--- src/rtl/branch_redirect.sv ---
// Execute-side redirect controller: merges taken branches and exception redirects into one buffered fetch redirect.
// Latency: one cycle from accept to fetch_redirect_valid/flush_younger; backpressure via fetch_redirect_ready stalls execute.
module branch_redirect #(
    parameter int PC_W  = 32,
    parameter int GEN_W = 2
) (
    input  logic             clk,
    input  logic             reset_n,
    input  logic             exe_valid,
    input  logic             exe_branch_taken,
    input  logic [PC_W-1:0]  exe_target,
    input  logic             exc_valid,
    input  logic [PC_W-1:0]  exc_vector,
    output logic             fetch_redirect_valid,
    output logic [PC_W-1:0]  fetch_redirect_pc,
    input  logic             fetch_redirect_ready,
    output logic [GEN_W-1:0] fetch_redirect_gen,
    output logic             flush_younger,
    output logic             exe_stall
);

    typedef enum logic {
        IDLE = 1'b0,
        PEND = 1'b1
    } state_t;

    localparam logic [PC_W-1:0] ALIGN_MASK = ~PC_W'(3);

    state_t           state_q, state_d;
    logic [PC_W-1:0]  pc_q, pc_d;
    logic [GEN_W-1:0] gen_q, gen_d;
    logic             flush_q, flush_d;
    logic             br_req;
    logic             br_acc;
    logic             load;

    always_ff @(posedge clk or negedge reset_n) begin
        if (!reset_n) begin
            state_q <= IDLE;
            pc_q    <= '0;
            gen_q   <= '0;
            flush_q <= 1'b0;
        end else begin
            state_q <= state_d;
            pc_q    <= pc_d;
            gen_q   <= gen_d;
            flush_q <= flush_d;
        end
    end

    always_comb begin
        state_d = state_q;
        pc_d    = pc_q;
        gen_d   = gen_q;
        flush_d = 1'b0;
        // The instruction in execute during a flush cycle is younger than the redirect, so it is ignored.
        br_req  = exe_valid && exe_branch_taken && !flush_q;
        br_acc  = br_req && !exc_valid && ((state_q == IDLE) || fetch_redirect_ready);
        load    = exc_valid || br_acc;
        if (load) begin
            // An exception overwrites any pending redirect whether or not fetch took it.
            state_d = PEND;
            pc_d    = exc_valid ? (exc_vector & ALIGN_MASK) : (exe_target & ALIGN_MASK);
            gen_d   = gen_q + GEN_W'(1);
            flush_d = 1'b1;
        end else if ((state_q == PEND) && fetch_redirect_ready) begin
            state_d = IDLE;
        end
    end

    assign fetch_redirect_valid = (state_q == PEND);
    assign fetch_redirect_pc    = pc_q;
    assign fetch_redirect_gen   = gen_q;
    assign flush_younger        = flush_q;
    assign exe_stall            = (state_q == PEND) && !fetch_redirect_ready && br_req;

endmodule

--- config.mk ---
export PLATFORM = asap7
export DESIGN_NAME = branch_redirect
export DESIGN_NICKNAME = d
export VERILOG_FILES = /design/src/rtl/branch_redirect.sv
export SDC_FILE = /design/constraint.sdc
export NUM_CORES = 1
export LEC_CHECK = 0
export ABC_AREA = 1
export BUFFER_PORTS_ARGS = -buffer_cell BUFx4_ASAP7_75t_R
export CAP_MARGIN = 5
export CORE_ASPECT_RATIO = 2
export CORE_MARGIN = 1
export CORE_UTILIZATION = 45
export CORNER = WC
export DETAILED_ROUTE_END_ITERATION = 12
export PLACE_DENSITY = 0.75
export SLEW_MARGIN = 20
export SYNTH_ARGS = -nofsm -noshare
export SYNTH_HDL_FRONTEND = slang
export SYNTH_SLANG_ARGS = --single-unit
--- constraint.sdc ---
# times in ps, capacitances in fF
create_clock -name clk -period 280 [get_ports clk]
set_input_delay 56 -clock clk [delete_from_list [all_inputs] [get_ports clk]]
set_output_delay 56 -clock clk [all_outputs]
set_load 2 [all_outputs]
# Word level (Yosys, flattened, before mapping)
# Index checks and enable logic that the tools add are counted.
# W data, S select, Z words.
[op_classes]
addsub = 1
n_mux = 4
n_bitwise = 1
n_reduce_logical = 13
[op_table]
columns = ["op", "count"]
rows = [
  ["$mux W32", 1],
  ["$logic_and A1 B1 Y1", 7],
  ["$logic_not A1 Y1", 3],
  ["$mux W1", 3],
  ["$add A2 B1 Y2 const B", 1],
  ["$logic_or A1 B1 Y1", 2],
  ["$reduce_bool A2 Y1", 1],
  ["$not A1 Y1", 1],
]
[totals]
regBits = 36
in_bits = 70
out_inout_bits = 37
wordCells = 23

# Depth between registers and ports, before layout
[depth]
ltp_word = 6
mapped_depth = 6
ltp_nobuf = 5

# Worst setup path before layout
# No wires, ideal clock.
[synth_timing]
path_kind = "register -> register"
start = "reg flush_q, in the netlist flush_younger"
end = "reg gen_q[1], in the netlist fetch_redirect_gen[1]"
setup_ps = 35.3
t_arrival_ps = 286.3
setup_slack_ps = -41.6
path_stages_with_launch = 7
period_less_slack_ps = 321.6
path_cell_list = "DFFASRHQNx1 -> INVx4 -> NOR2x1 -> AOI21x1 -> BUFx6f -> NAND2x1 -> NAND2x2"
[synth_via]
elab_chain_len = 5
[synth_rtl]
columns = ["item", "line_no", "source"]
rows = [
  ["start: declaration", "32", "logic flush_q, flush_d;"],
  ["start signal: assignment", "47", "flush_q <= flush_d;"],
  ["$logic_not A1 Y1", "57", "br_req = exe_valid && exe_branch_taken && !flush_q;"],
  ["$logic_and A1 B1 Y1", "57", ""],
  ["$logic_and A1 B1 Y1 (2 in series)", "58", "br_acc = br_req && !exc_valid && ((state_q == IDLE) || fetch_redirect_ready);"],
  ["$logic_or A1 B1 Y1", "59", "load = exc_valid || br_acc;"],
  ["end signal: assignment", "46", "gen_q <= gen_d;"],
  ["end: declaration", "31", "logic [GEN_W-1:0] gen_q, gen_d;"],
]
# No other way between the ends.
# A chain may end at the register's enable or synchronous reset.

# Worst setup path after layout
[layout_timing]
start = "reg state_q, in the netlist fetch_redirect_valid"
end = "out exe_stall"
[layout_via]
elab_chain_len = 2
[layout_rtl]
columns = ["item", "line_no", "source"]
rows = [
  ["start: declaration", "29", "state_t state_q, state_d;"],
  ["start signal: assignment", "44", "state_q <= state_d;"],
  ["$logic_and A1 B1 Y1 (2 in series)", "75", "assign exe_stall = (state_q == PEND) && !fetch_redirect_ready && br_req;"],
  ["end: declaration", "19", "output logic exe_stall"],
]
# No other way between the ends.

==> metrics <==
Clock Sinks 34; initial DRC count 43; Worst Skew 4.17 ps; IO buf count 100; first-pass GRT wire length 1.21 mm; clock slew at the register clock pins of the worst setup and hold paths 30 ps; synth top area cells DFFASRHQNx1 (40%), NAND2x1 (18%), NAND2x2 (13%); post-route setup TNS -2389 ps; routability cong. 0.548; row cnt 44; minimum clock period 354 ps; Cell variety after synth 18; worst stage delay on the critical path 109 ps; status finished, violations left; Warnings, synthesis 1; vias in the first global route 2,740; Most used DFF post-synth DFFASRHQNx1; CP Capture Type primary output; H-tree level count 2; Fin. Hold Viols 0; Die Span Y 14.0 µm; Worst Tran Pin Value 126 ps; # diodes 0; clk root buf BUFx4; TritonRoute pass-1 iters 2; CTS buffer count 5; Core Util, Final 0.812; largest net degree at the start of global routing 35; Max Fclk 2830 MHz; Die Area 112 µm²; final worst-path cycle share 1.26; initial core utilization 0.458; Clock Latency Late Sink 78 ps; share of the synthesized area in the top cell type 0.398; syn avg cell area 0.130 µm²; ANT nets after route 0; Rel. slew slack 0.606; Startpoint Class register; Tot Pwr 0.396 mW; DR vias/cell 4.93; vias 2,703; count leader, synth NAND2x1; biggest area consumer among synthesized cells DFFASRHQNx1; Pleak 653 nW; drt total wl 746 µm; Critical Path RT 224 ps; #FFs+latches synth 34; violated checks setup timing; synthesized instance count 249; Setup WS pre-CTS -49.5 ps; Commonest cells post-synth NAND2x1 (66), DFFASRHQNx1 (34), INVx1 (34); Setup Viol. Count Final 45; Layout area overhead 77.2%; Worst Path Buf+Inv 3; hpwl dp 542 µm; Final Worst Setup Slack -73.8 ps; grt total ovfl 0; worst hold path class in2async; # IOs 107; Peak VDD IR 0.00234 V; Max Cap Viol 0; Crit Path Class reg2out; Final Max Tran Viols 0; Clock Tree Buf Depth 2; Top delay family on crit path flip-flops; chip width 8.00 µm; Mapped Area 32.4 µm²; share of cells above drive strength 1 0.691; Seq/Total Area, Yosys 0.398; crit-path cells NOR2x2 -> INVx2 -> BUFx6f -> NOR2x2 -> BUFx6f; crit path max fanout 2; CTS tree built; slowest stage cell, crit path DFFASRHQNx1; nets 530; core footprint 70.6 µm²; pwr/cell area 6910 nW/µm²; gr usage total 0.0840; RSZ-0062 raised after global routing yes; Critical Path AT 298 ps; DR DRC count 0; async set-reset flop share out of synthesis 1.00; routed len/inst 1.36 µm
## through the flow
stage / instances / hold WS, ps / cell area [µm²]
after CTS: 526 / 20.9 / 53.8
after detailed placement: 474 / 88.9 / 46.8
after floorplan: 283 / 27.8 / 33.8
final: 548 / 19.6 / 57.3
after global routing: 548 / 19.7 / 57.3
after global placement: 474 / 88.5 / 46.8
## registers in the layout (all words and copies together), names as in the netlist
name                  count
fetch_redirect_gen        2
fetch_redirect_valid      1
flush_younger             1
fetch_redirect_pc        30
## where the power goes
part | internal, mW | switching [mW]
Clock | 0.0306 | 0.0342
Sequential | 0.110 | 0.00840
Combinational | 0.122 | 0.0907
Total | 0.262 | 0.133
## final timing paths
check	startpoint	to	slack [ps]	cells after the start
min reg2reg	fetch_redirect_pc[29]	fetch_redirect_pc[29]	105	3
max	fetch_redirect_valid	exe_stall	-74	5
max reg2reg	fetch_redirect_valid	fetch_redirect_pc[22]	-73	8
max in group asynchronous	reset_n	fetch_redirect_pc[18]	220	2
min in group clk	exe_target[2]	fetch_redirect_pc[2]	52	4
min	reset_n	fetch_redirect_pc[31]	20	2
## cells by family (layout without fill, tap and decap cells)
group,count (synthesis),in the layout,synth area share
and+or+nand+nor,129,129,0.405
buffers and inverters,50,227,0.0955
DFF,34,34,0.398
AOI/OAI and AO/OA,32,32,0.0883
other,2,36,0.00270
xor gates and xnor gates,2,2,0.00991
## final cells by class
cell class                      count  area [µm²]
Clock buffer                        7       0.656
Fill cell                         315        13.3
Inverter                           36        2.04
Multi-Input combinational cell    163        18.3
Sequential cell                    34        12.9
Tap cell                           88        2.57
Tie cell                           36        1.57
Timing Repair Buffer              184        19.3
## worst reg2reg max path, stage delays in order (launching register included)
cell and delay [ps]:
DFFASRHQNx1 109, NOR2x2 27, INVx2 16, BUFx2 30, AOI21x1 30, BUFx6f 43, BUFx12f 35, NAND2x2 19
NAND2x2 14
## layout by cell type, fill, tap and decap left out, types with 4 or more instances in the layout
master	count
AND2x2	30
BUFx4	71
NAND2x2	63
BUFx12f	4
BUFx3	8
INVx1	6
DFFASRHQNx1	34
BUFx6f	40
BUFx2	65
TIEHIx1	34
AO21x1	30
NAND2x1	32
INVx2	29
## per-layer routing
metal / share of wire / vias to the layer above / global-route usage / wire length, µm
M7: 0 / - / 0 / 0
M6: 0 / 0 / 0 / 0
M5: 0.054 / 0 / 0.0350 / 40
M4: 0.11 / 46 / 0.0407 / 83
M3: 0.53 / 153 / 0.175 / 396
M2: 0.30 / 1392 / 0.160 / 225
M1: - / 1112 / - / -
## timing repair
item | 4_1_cts | 5_1_grt
cloned | 2 | 1
setup buffers | 42 | 23
hold buffers | 1 | 0
endpoints found under the setup margin | 68 | 69
pin swaps | 13 | 10
resized for setup | 109 | 48
hold endpoints to repair | 17 | 0
Note: power is estimated with default switching activity, not from simulation.
